`src/rtl/cpu_fetch.sv`:
```
// cpu_fetch: instruction fetch stage of the MiniSoC CPU.
// Reads a three-word instruction (opcode, operand A, operand B) over a
// req/ack word bus. It presents the instruction with a one-cycle
// fetch_done_o pulse. It then waits for decode to finish before advancing
// the PC, or before jumping to the PC that decode supplies.
module cpu_fetch #(
    parameter int               WIDTH      = 32,
    parameter logic [WIDTH-1:0] RESET_PC   = 32'h0,
    parameter logic [WIDTH-1:0] FETCH_STEP = 32'hC
) (
    input  logic             clk_i,
    input  logic             rst_n_i,
    input  logic             enable_i,
    output logic             mem_req_o,
    output logic [WIDTH-1:0] mem_addr_o,
    input  logic [WIDTH-1:0] mem_rdata_i,
    input  logic             mem_ack_i,
    output logic [WIDTH-1:0] opcode_o,
    output logic [WIDTH-1:0] opa_o,
    output logic [WIDTH-1:0] opb_o,
    output logic             fetch_done_o,
    input  logic             exec_done_i,
    input  logic             isjcc_i,
    input  logic [WIDTH-1:0] newpc_i,
    output logic [WIDTH-1:0] pc_o
);

    typedef enum logic [1:0] {
        IDLE      = 2'd0,
        REQ       = 2'd1,
        PRESENT   = 2'd2,
        WAIT_EXEC = 2'd3
    } state_t;

    state_t           state_q;
    state_t           state_d;
    logic [1:0]       idx_q;
    logic [WIDTH-1:0] pc_q;
    logic [WIDTH-1:0] stage0_q;
    logic [WIDTH-1:0] stage1_q;
    logic [WIDTH-1:0] opcode_q;
    logic [WIDTH-1:0] opa_q;
    logic [WIDTH-1:0] opb_q;
    logic [WIDTH-1:0] word_addr;

    // The bus sees the PC with its low two bits cleared, plus the word offset.
    // The stored PC keeps any misalignment that a jump target carries.
    assign word_addr = {pc_q[WIDTH-1:2], 2'b00}
                     + {{(WIDTH-4){1'b0}}, idx_q, 2'b00};

    assign opcode_o = opcode_q;
    assign opa_o    = opa_q;
    assign opb_o    = opb_q;
    assign pc_o     = pc_q;

    // State register; reset returns to IDLE without waiting for a clock edge
    always_ff @(posedge clk_i or negedge rst_n_i) begin
        if (!rst_n_i) begin
            state_q <= IDLE;
        end else begin
            state_q <= state_d;
        end
    end

    // Next-state logic: a bus word is only ever left once it is acknowledged
    always_comb begin
        state_d = state_q;
        unique case (state_q)
            IDLE: begin
                if (enable_i) begin
                    state_d = REQ;
                end
            end
            REQ: begin
                if (mem_ack_i && (idx_q == 2'd2)) begin
                    state_d = PRESENT;
                end
            end
            PRESENT: begin
                state_d = WAIT_EXEC;
            end
            WAIT_EXEC: begin
                if (exec_done_i) begin
                    state_d = enable_i ? REQ : IDLE;
                end
            end
            default: begin
                state_d = IDLE;
            end
        endcase
    end

    // Outputs decoded from state only, so reset clears them asynchronously
    always_comb begin
        mem_req_o    = 1'b0;
        mem_addr_o   = '0;
        fetch_done_o = 1'b0;
        unique case (state_q)
            REQ: begin
                mem_req_o  = 1'b1;
                mem_addr_o = word_addr;
            end
            PRESENT: begin
                fetch_done_o = 1'b1;
            end
            default: begin
            end
        endcase
    end

    // Datapath: word capture, the instruction output load and the PC update
    always_ff @(posedge clk_i or negedge rst_n_i) begin
        if (!rst_n_i) begin
            idx_q    <= 2'd0;
            pc_q     <= RESET_PC;
            stage0_q <= '0;
            stage1_q <= '0;
            opcode_q <= '0;
            opa_q    <= '0;
            opb_q    <= '0;
        end else begin
            unique case (state_q)
                IDLE: begin
                    idx_q <= 2'd0;
                end
                REQ: begin
                    if (mem_ack_i) begin
                        unique case (idx_q)
                            2'd0: begin
                                stage0_q <= mem_rdata_i;
                                idx_q    <= 2'd1;
                            end
                            2'd1: begin
                                stage1_q <= mem_rdata_i;
                                idx_q    <= 2'd2;
                            end
                            default: begin
                                // The last word goes straight to opb, so all
                                // three outputs change together on PRESENT entry.
                                opcode_q <= stage0_q;
                                opa_q    <= stage1_q;
                                opb_q    <= mem_rdata_i;
                                idx_q    <= 2'd0;
                            end
                        endcase
                    end
                end
                WAIT_EXEC: begin
                    if (exec_done_i) begin
                        pc_q  <= isjcc_i ? newpc_i : (pc_q + FETCH_STEP);
                        idx_q <= 2'd0;
                    end
                end
                default: begin
                end
            endcase
        end
    end

endmodule

```
`config.mk`:
```
export PLATFORM = ihp-sg13g2
export DESIGN_NAME = cpu_fetch
export DESIGN_NICKNAME = d
export VERILOG_FILES = /design/src/rtl/cpu_fetch.sv
export SDC_FILE = /design/constraint.sdc
export NUM_CORES = 1
export LEC_CHECK = 0
export ABC_AREA = 1
export BUFFER_PORTS_ARGS = -buffer_cell sg13g2_buf_4
export CAP_MARGIN = 20
export CORE_ASPECT_RATIO = 1.75
export CORE_MARGIN = 20
export CORE_UTILIZATION = 35
export DETAILED_ROUTE_END_ITERATION = 12
export GPL_TIMING_DRIVEN = 0
export SLEW_MARGIN = 20
export SYNTH_ARGS = -nofsm -noshare
export SYNTH_HDL_FRONTEND = slang
export SYNTH_SLANG_ARGS = --single-unit
```
`constraint.sdc`:
```
create_clock -name clk_i -period 2 [get_ports clk_i]
set_clock_uncertainty 0.2 [all_clocks]
set_input_delay 0.2 -clock clk_i [delete_from_list [all_inputs] [get_ports clk_i]]
set_output_delay 0.2 -clock clk_i [all_outputs]
set_load 0.05 [all_outputs]
```
==> impl_metrics.py, run 1 <==
metrics = {
    "setup_path": {
        "crit_chain": "nand2_2 -> o21ai_1 -> buf_2 -> nand3_1 -> buf_2 -> buf_8 -> nor2_2 -> buf_2 -> nand3_1 -> o21ai_1 -> a21oi_2 -> buf_8",
        "cp_num_buf_inv": 5,
        "crit_required_ns": 1.60,
        "worst_setup_path_start_kind": "flop",
        "setup.worst_path.end_class": "output port",
        "crit_family": "buffers and inverters",
        "worst_path_largest_cell_delay_ns": 0.19,
        "criticalPathCategory": "reg2out",
        "slowest_stage": "dfrbpq_2",
        "crit_arrival_ns": 1.64,
        "cp_common_cell": "buf_2",
        "path_max_fanout": 5,
    },
    "global_routing": {
        "track_usage": 0.0944,
        "grt_max_degree": 17,
        "grt_pass1_wl_mm": 68.5,
        "antenna_found_initial": 0,
        "gr-total-overflow": 0,
        "grt_pass1_vias": 8471,
    },
    "detailed_routing": {
        "route.metal3.wl_mm": 18.5,
        "drt_pass1_iterations": 4,
        "wl_per_cell_um": 33.8,
        "top_layer_used": "Metal5",
        "drt_iter0_markers": 537,
        "wl_metal4_mm": 2.53,
        "routed_via_density": 6.02,
        "wl_metal2_mm": 26.4,
        "drt.antenna.violating_nets": 0,
        "wirelength_mm": 47.4,
        "drc": 0,
        "vias": 8453,
    },
    "clocking": {
        "htree_levels": 5,
        "cts_buffers": 49,
        "clk_pin_slew_ns": 0.02,
        "clk_path_buf_depth": 3,
        "clk_latency_ns": 0.31,
        "cts_root_buffer": "buf_16",
        "cts.sinks": 196,
        "cts_tree": "done",
    },
    "layout": {
        "n_fill_cell": 2427,
        "area_growth_pct": 49.6,
        "nets": 1471,
        "fin_cells": 1403,
        "layout-drive-gt1-share": 0.284,
        "diodes": 0,
    },
    "yosys": {
        "synthCells": 937,
        "yosys_most_used_dff": "dfrbpq_1",
        "synth.area.top_cells": "dfrbpq_1, nand2_1, o21ai_1",
        "synth_seq_cells": 196,
        "avgSynthCellArea_um2": 17.4,
        "seq_area_frac_synth": 0.589,
        "synth_top_cell_area_share": 0.589,
        "synth_warnings": 1,
        "syn_area_mm2": 0.0163,
        "ys_types": 30,
        "synth_largest_area_cell": "dfrbpq_1",
    },
    "place": {
        "gp_congestion": 0.562,
        "dpl.cell_count": 1243,
        "dpl.hpwl_mm": 37.0,
        "port-buffer-count": 228,
    },
    "timing": {
        "layout_worst_path_cycle_share": 1.02,
        "slew_headroom": 0.804,
        "worst_pin_slew_ns": 0.491,
        "holdWs_ns": 0.0217,
        "fanout_violations": 1,
        "drv_slew": 0,
        "setup_viol": 5,
        "fmax_mhz": 490,
        "fin_crit_ns": 2.04,
        "rsz0062_at_grt": "yes",
        "setup_slack_ns": -0.0388,
        "final_hold_viol_count": 0,
    },
    "die": {
        "die_area_mm2": 0.0661,
        "die_y_um": 325,
        "core_mm2": 0.0455,
        "std_cell_rows": 74,
        "die_w_um": 203,
        "tap_cells": 0,
        "initial_core_util": 0.358,
        "ios": 232,
    },
    "pwr": {
        "peakVddDrop_uv": 9240,
        "powerDensity_mw_per_mm2": 787,
        "p_leak_nw": 1550,
    },
    "run": {
        "max-cap-violations": 0,
    },
    "outcome": {
        "status": "complete, but fails checks",
        "violations": "max-fanout violations, negative setup slack",
    },
    "min_path": {
        "hold_path_class": "in2reg",
    },
}
layout by cell type, fill, tap and decap left out, drive strengths merged:
cell           n
buf          451
dfrbpq       196
nand2        186
o21ai        140
inv           91
mux2          66
dlygate4sd3   66
nor2          62
nor3          36
a21oi         28
nand3         27
xnor2         13
a22oi          9
nand2b         7
nand4          6
nor2b          6
a21o           3
a221oi         2
tielo          2
nor4           2
and2           2
and3           1
nand3b         1
sequential cells by signal (all words and copies together) (netlist names):
register and count:
opa_o 32, idx_q 2, stage0_q 32, opcode_o 32
state_q 2, opb_o 32, stage1_q 32, pc_o 32
where the power goes:
group / internal, mW / total [mW] / switching (mW)
logic: 2.27 / 6.01 / 3.74
registers: 7.49 / 8.22 / 0.721
clock network: 3.55 / 4.96 / 1.40
total: 13.3 / 19.2 / 5.86
cell type report:
class	instances	area, um^2	area share
buffer	51	415	0.0171
clock buffer	49	2220	0.0912
clock inverter	4	21.8	0.000893
inverter	87	486	0.0200
multi-input combinational	597	6030	0.247
sequential	196	9630	0.395
tie	2	14.5	0.000596
timing repair buffer	417	5560	0.228
cells by family (layout without fill, tap and decap cells):
family | Yosys count | after routing | share of synthesized area
AOI/OAI and AO/OA | 182 | 182 | 0.104
DFF | 196 | 196 | 0.589
and+or+nand+nor | 336 | 336 | 0.165
xor gates and xnor gates | 13 | 13 | 0.0116
other | 1 | 2 | 0.000446
buffers and inverters | 143 | 608 | 0.0562
muxes | 66 | 66 | 0.0735
cell usage after synthesis, drive strengths merged, types with 2 or more instances:
library cell,instances
nor2b,6
dfrbpq,196
nand2b,7
inv,87
a221oi,2
nor4,2
nand3,27
nand4,6
a21oi,28
nor3,36
and2,2
mux2,66
buf,56
xnor2,13
nor2,62
o21ai,140
a22oi,9
nand2,186
a21o,3
layer usage:
layer,global-route usage,vias to the layer above
Metal5,0,-
Metal4,0.00541,2
Metal3,0.129,268
Metal2,0.258,3998
Metal1,-,4185
worst register-to-register path: stages, from the launching register on:
cell and delay, ns:
dfrbpq_2 0.18, buf_1 0.12, nor2_1 0.11, nor2_2 0.11
nand3_1 0.10, buf_4 0.10, buf_1 0.16, nor3_2 0.32
nand2_1 0.12, xnor2_1 0.11, nor2_1 0.08, o21ai_1 0.07
stage by stage:
step	instance area [um^2]	setup TNS [ns]	total power, mW	setup slack, ns	util
2_1_floorplan	16300	0	11.4	0.00329	-
3_3_place_gp	19600	-4.18	13.6	-0.281	0.432
3_5_place_dp	20200	-5.02	13.8	-0.310	0.444
4_1_cts	23900	-0.104	19.0	-0.0381	0.526
5_1_grt	24400	-1.48	19.9	-0.149	0.535
6_report	24400	-0.157	19.2	-0.0388	0.535
what timing repair did:
action / 4_1_cts / 5_1_grt
resized for setup: 40 / 64
setup endpoints to repair: 69 / 87
hold buffers: 66 / 0
pin swaps: 13 / 23
setup buffers: 26 / 20
endpoints found under the hold margin: 130 / 0
worst paths after layout:
path,depth (start not counted),start,to,slack [ns]
setup / recovery,12,idx_q[0]$_DFFE_PN0P_,mem_addr_o[21],-0.04
hold / removal,4,mem_ack_i,idx_q[1]$_DFFE_PN0P_,0.02
setup reg to reg,11,pc_o[3]$_DFFE_PN0P_,pc_o[26]$_DFFE_PN0P_,0.13
hold reg to reg,2,stage0_q[17]$_DFFE_PN0P_,stage0_q[17]$_DFFE_PN0P_,0.08
max in group asynchronous,6,rst_n_i,opcode_o[22]$_DFFE_PN0P_,0.49
min in group asynchronous,3,rst_n_i,pc_o[20]$_DFFE_PN0P_,0.28
No activity file was read; power rests on OpenSTA's default activity.
==> run 2: changes to the inputs <==
==> constraint.sdc (replaced) <==
create_clock -name clk_i -period 2.35 [get_ports clk_i]
set_clock_uncertainty 0.2 [all_clocks]
set_input_delay 0.235 -clock clk_i [delete_from_list [all_inputs] [get_ports clk_i]]
set_output_delay 0.235 -clock clk_i [all_outputs]
set_load 0.005 [all_outputs]
==> run 2 against run 1 <==
Against the previous run: the run ends with max-fanout violations unresolved; design area shrank 3.1%; combinational power down 45%; register-to-register slack improved by 0.11 ns; hold slack better by 0.019 ns; critical path type unchanged; critical endpoint is now mem_addr_o[24]; largest power group unchanged.
==> impl_metrics.py, run 2 (same netlist as run 1, synthesis figures left out) <==
metrics = {
    "pwr": {
        "p_leak_nw": 1580,
        "comb_power_share": 0.228,
        "powerDensity_mw_per_mm2": 613,
        "clockPowerShare": 0.293,
        "p_sw_mw": 3.35,
        "sw_frac_of_total": 0.232,
        "peakVddDrop_uv": 9260,
        "pwr-share-seq": 0.479,
        "p_int_mw": 11.1,
    },
    "clocking": {
        "cts_root_buffer": "buf_16",
        "cts_tree": "done",
        "clk_pin_slew_ns": 0.02,
        "htree_levels": 5,
        "clk_path_buf_depth": 3,
        "clk_latency_ns": 0.31,
        "cts_buffers": 49,
        "cts.sinks": 196,
    },
    "timing": {
        "slew_headroom": 0.806,
        "setup_slack_ns": 0.154,
        "fmax_mhz": 455,
        "fanout_violations": 1,
        "worst_pin_slew_ns": 0.486,
        "final_hold_viol_count": 0,
        "fin_crit_ns": 2.20,
        "setup_viol": 0,
        "drv_slew": 0,
        "holdWs_ns": 0.0408,
        "layout_worst_path_cycle_share": 0.935,
        "fin_setup_tns_ns": 0,
    },
    "detailed_routing": {
        "vias": 8299,
        "drc": 0,
        "routed_via_density": 6.04,
        "drt.antenna.violating_nets": 0,
        "wirelength_mm": 46.0,
        "drt_iter0_markers": 538,
        "wl_per_cell_um": 33.5,
        "drt_pass1_iterations": 4,
    },
    "setup_path": {
        "worst_setup_path_start_kind": "flop",
        "r2r-start": "state_q[0]$_DFFE_PN0P_",
        "crit_arrival_ns": 1.76,
        "startpoint": "pc_o[17]$_DFFE_PN0P_",
        "crit_required_ns": 1.91,
        "setup.worst_path.end_class": "output port",
        "criticalPathCategory": "reg2out",
        "path_max_fanout": 7,
    },
    "die": {
        "ios": 232,
        "die_area_mm2": 0.0661,
        "tap_cells": 0,
        "initial_core_util": 0.358,
        "std_cell_rows": 74,
        "die_w_um": 203,
        "die_y_um": 325,
        "core_mm2": 0.0455,
    },
    "outcome": {
        "violations": "max-fanout violations",
        "status": "complete, but fails checks",
    },
    "layout": {
        "final_util": 0.519,
        "final_common_cell": "buf_4",
        "nets": 1442,
        "diodes": 0,
        "area_growth_pct": 45.0,
        "layout-drive-gt1-share": 0.229,
        "layout_common_cells": "buf_4, dfrbpq_1, nand2_1",
        "fin_area_mm2": 0.0236,
    },
    "global_routing": {
        "grt_max_degree": 17,
        "track_usage": 0.0917,
        "antenna_found_initial": 0,
        "gr-total-overflow": 0,
        "grt_pass1_wl_mm": 67.0,
        "grt_pass1_vias": 8428,
    },
    "place": {
        "dpl.hpwl_mm": 36.6,
        "gp_congestion": 0.559,
        "dpl_cell_area_mm2": 0.0202,
        "dp_slack_ns": 0.112,
        "port-buffer-count": 228,
    },
    "min_path": {
        "hold_start": "newpc_i[22]",
        "hold_path_class": "in2reg",
    },
    "run": {
        "max-cap-violations": 0,
    },
}
run 2: changes by cell type in the layout (fill, tap and decap cells not counted), sizes merged:
| cell | before | now |
|---|---|---|
| dlygate4sd3 | 66 | 65 |
| buf | 451 | 423 |
run 2: worst max-delay path, stage by stage, from the launching register on:
cell and delay (ns):
dfrbpq_1 0.18, buf_1 0.17, nand2_1 0.09, nor2_2 0.20, nand2_1 0.19, nor3_1 0.25, a21oi_1 0.13, nor3_1 0.13
buf_4 0.13
run 2: area by class of cell:
type	instances	area, um^2
timing repair buffer	383	5040
clock buffer	49	2220
multi-input combinational	597	5790
sequential	196	9610
buffer	56	437
fill	2493	21900
inverter	87	479
clock inverter	4	21.8
tie	2	14.5
run 2: power by group through the flow:
stage | logic, mW | registers (mW) | clock network, mW
2_1_floorplan | 1.35 | 6.80 | 0
3_3_place_gp | 3.06 | 6.94 | 0
3_5_place_dp | 3.22 | 6.96 | 0
4_1_cts | 3.31 | 6.94 | 4.26
5_1_grt | 3.64 | 7.04 | 4.41
6_report | 3.29 | 6.94 | 4.24
run 2: per-stage QoR:
step	instances	power [mW]
finish	1374	14.5
global route	1374	15.1
CTS	1362	14.5
detailed placement	1244	10.2
global placement	1166	10.0
floorplan	938	8.15
run 2: metal layers:
metal | wire length, um | part of all wire | up-vias | GRT usage
Metal5 | 0 | 0 | - | 0
Metal4 | 2040 | 0.044 | 0 | 0.00264
Metal1 | - | - | 4133 | -
Metal2 | 25500 | 0.56 | 3921 | 0.251
Metal3 | 18400 | 0.40 | 245 | 0.127
run 2: timing repair:
item | 4_1_cts | 5_1_grt
resized for setup | 1 | 9
setup buffers | 2 | 10
pin swaps | 2 | 6
endpoints found under the hold margin | 124 | 2
hold buffers | 63 | 2
endpoints found under the setup margin | 14 | 23
run 2: worst paths after layout:
kind                       cells after the start  slack [ns]                       end
max reg2reg                                   11        0.24  stage0_q[30]$_DFFE_PN0P_
max                                            8        0.15            mem_addr_o[24]
min in group asynchronous                      3        0.33  stage1_q[24]$_DFFE_PN0P_
min                                            4        0.04      pc_o[22]$_DFFE_PN0P_
min reg2reg                                    2        0.08  stage1_q[20]$_DFFE_PN0P_
max in group asynchronous                      6        1.02      opa_o[1]$_DFFE_PN0P_
==> run 3: changes to the inputs <==
CELL_PAD_IN_SITES_DETAIL_PLACEMENT = 0   (was not set)
CELL_PAD_IN_SITES_GLOBAL_PLACEMENT = 1   (was not set)
PLACE_DENSITY_LB_ADDON = 0.1   (was not set)
==> run 3 against run 2 <==
Against the previous run: the flow still finishes with violations (max-fanout violations); non-clock buffer count is 2 higher; cell count rose by 0.15%; maximum frequency grew 0.86%; clock power about the same; critical path type unchanged; largest cell class unchanged; highest routed layer unchanged.
==> impl_metrics.py, run 3 (same netlist as run 1, synthesis figures left out) <==
metrics = {
    "outcome": {
        "status": "complete, but fails checks",
        "violations": "max-fanout violations",
    },
    "clocking": {
        "cts.sinks": 196,
        "cts_tree": "done",
        "cts_root_buffer": "buf_16",
        "clk_pin_slew_ns": 0.02,
        "clk_path_buf_depth": 3,
        "clk_latency_ns": 0.29,
        "htree_levels": 5,
        "cts_buffers": 49,
    },
    "setup_path": {
        "path_max_fanout": 5,
        "setup.worst_path.end_class": "output port",
        "slowest_stage": "dfrbpq_1",
        "crit_chain": "nand2_2 -> o21ai_1 -> buf_2 -> nand3_1 -> buf_4 -> nor2_2 -> nand2_2 -> inv_4 -> nand2_2 -> nor2_2 -> nor2_1 -> nor2_1 -> buf_4",
        "criticalPathCategory": "reg2out",
        "crit_family": "simple AND/OR/NAND/NOR gates",
        "cp_num_buf_inv": 4,
        "crit_required_ns": 1.91,
        "cp_common_cell": "nand2_2",
        "worst_path_largest_cell_delay_ns": 0.24,
        "crit_arrival_ns": 1.74,
        "worst_setup_path_start_kind": "flop",
        "reg2reg_slack_ns": 0.26,
        "ff2ff_path_depth": 11,
        "cp.depth": 13,
    },
    "place": {
        "gp_congestion": 0.547,
        "dpl.hpwl_mm": 38.5,
        "port-buffer-count": 228,
    },
    "detailed_routing": {
        "drt.antenna.violating_nets": 0,
        "wirelength_mm": 47.5,
        "wl_metal4_mm": 2.08,
        "wl_metal2_mm": 25.8,
        "drt_pass1_iterations": 5,
        "routed_via_density": 5.94,
        "wl_per_cell_um": 34.5,
        "drc": 0,
        "drt_iter0_markers": 478,
        "route.metal3.wl_mm": 19.5,
        "top_layer_used": "Metal4",
        "vias": 8169,
    },
    "die": {
        "std_cell_rows": 74,
        "ios": 232,
        "tap_cells": 0,
        "die_y_um": 325,
        "die_w_um": 203,
        "die_area_mm2": 0.0661,
        "initial_core_util": 0.358,
        "core_mm2": 0.0455,
    },
    "timing": {
        "drv_slew": 0,
        "worst_pin_slew_ns": 0.538,
        "slew_headroom": 0.785,
        "fin_crit_ns": 2.18,
        "fin_setup_tns_ns": 0,
        "fanout_violations": 1,
        "holdWs_ns": 0.0371,
        "setup_viol": 0,
        "layout_worst_path_cycle_share": 0.927,
        "final_hold_viol_count": 0,
        "fmax_mhz": 459,
    },
    "min_path": {
        "hold_path_class": "in2reg",
        "worstHoldPathCells": 4,
    },
    "layout": {
        "area_growth_pct": 45.0,
        "final_common_cell": "buf_4",
        "nets": 1444,
        "layout-drive-gt1-share": 0.230,
        "layout_common_cells": "buf_4, dfrbpq_1, nand2_1",
        "diodes": 0,
    },
    "global_routing": {
        "grt_pass1_wl_mm": 68.9,
        "grt_max_degree": 17,
        "grt_pass1_vias": 8498,
        "antenna_found_initial": 0,
        "track_usage": 0.0963,
        "gr-total-overflow": 0,
    },
    "run": {
        "max-cap-violations": 0,
    },
    "pwr": {
        "powerDensity_mw_per_mm2": 609,
        "peakVddDrop_uv": 5210,
        "power_mw": 14.4,
        "p_leak_nw": 1570,
    },
}
## run 3: final cells by class
class,instances,area (um^2)
fillers,2553,21900
multi-input cells,597,5790
tie cells,2,14.5
flip-flops and latches,196,9610
plain buffers,56,439
repair buffers,385,5050
clock inverters,4,21.8
inverters,87,479
clock buffers,49,2220
## run 3: report_power, final
| part | internal, mW | switching [mW] | total [mW] |
|---|---|---|---|
| Clock | 3.02 | 1.20 | 4.23 |
| Sequential | 6.36 | 0.566 | 6.93 |
| Combinational | 1.73 | 1.52 | 3.24 |
| Total | 11.1 | 3.28 | 14.4 |
## run 3: per-layer routing
metal	up-vias	track usage
Metal2	3845	0.255
Metal4	0	0.00416
Metal5	-	0
Metal3	194	0.139
Metal1	4130	-
## run 3: metrics by stage
step	setup slack, ns	instances	area (um^2)	utilization
2_1_floorplan	0.729	938	16300	-
3_3_place_gp	0.117	1166	19600	0.431
3_5_place_dp	0.0472	1241	20200	0.443
4_1_cts	0.0309	1359	23400	0.515
5_1_grt	-0.00160	1376	23600	0.519
6_report	0.172	1376	23600	0.519
## run 3: tightest hold or removal path: stages
cell and delay [ns]:
buf_4 0.06, o21ai_1 0.09, nand2b_1 0.07, o21ai_1 0.04
## run 3: final timing paths
kind                                       endpoint                     start
setup / recovery                     mem_addr_o[19]      idx_q[0]$_DFFE_PN0P_
hold / removal                 pc_o[21]$_DFFE_PN0P_               newpc_i[21]
setup reg to reg           stage0_q[28]$_DFFE_PN0P_    state_q[0]$_DFFE_PN0P_
hold reg to reg            stage0_q[21]$_DFFE_PN0P_  stage0_q[21]$_DFFE_PN0P_
max in group asynchronous  stage1_q[26]$_DFFE_PN0P_                   rst_n_i
min in group asynchronous       pc_o[4]$_DFFE_PN0P_                   rst_n_i
## run 3: what timing repair did
action                                  CTS  global route
hold buffers                             62             0
endpoints found under the hold margin   126             0
pin swaps                                 2             6
gates resized for setup                   2             9
setup buffers                             3            17
gates cloned                              0             0
endpoints found under the setup margin   17            22
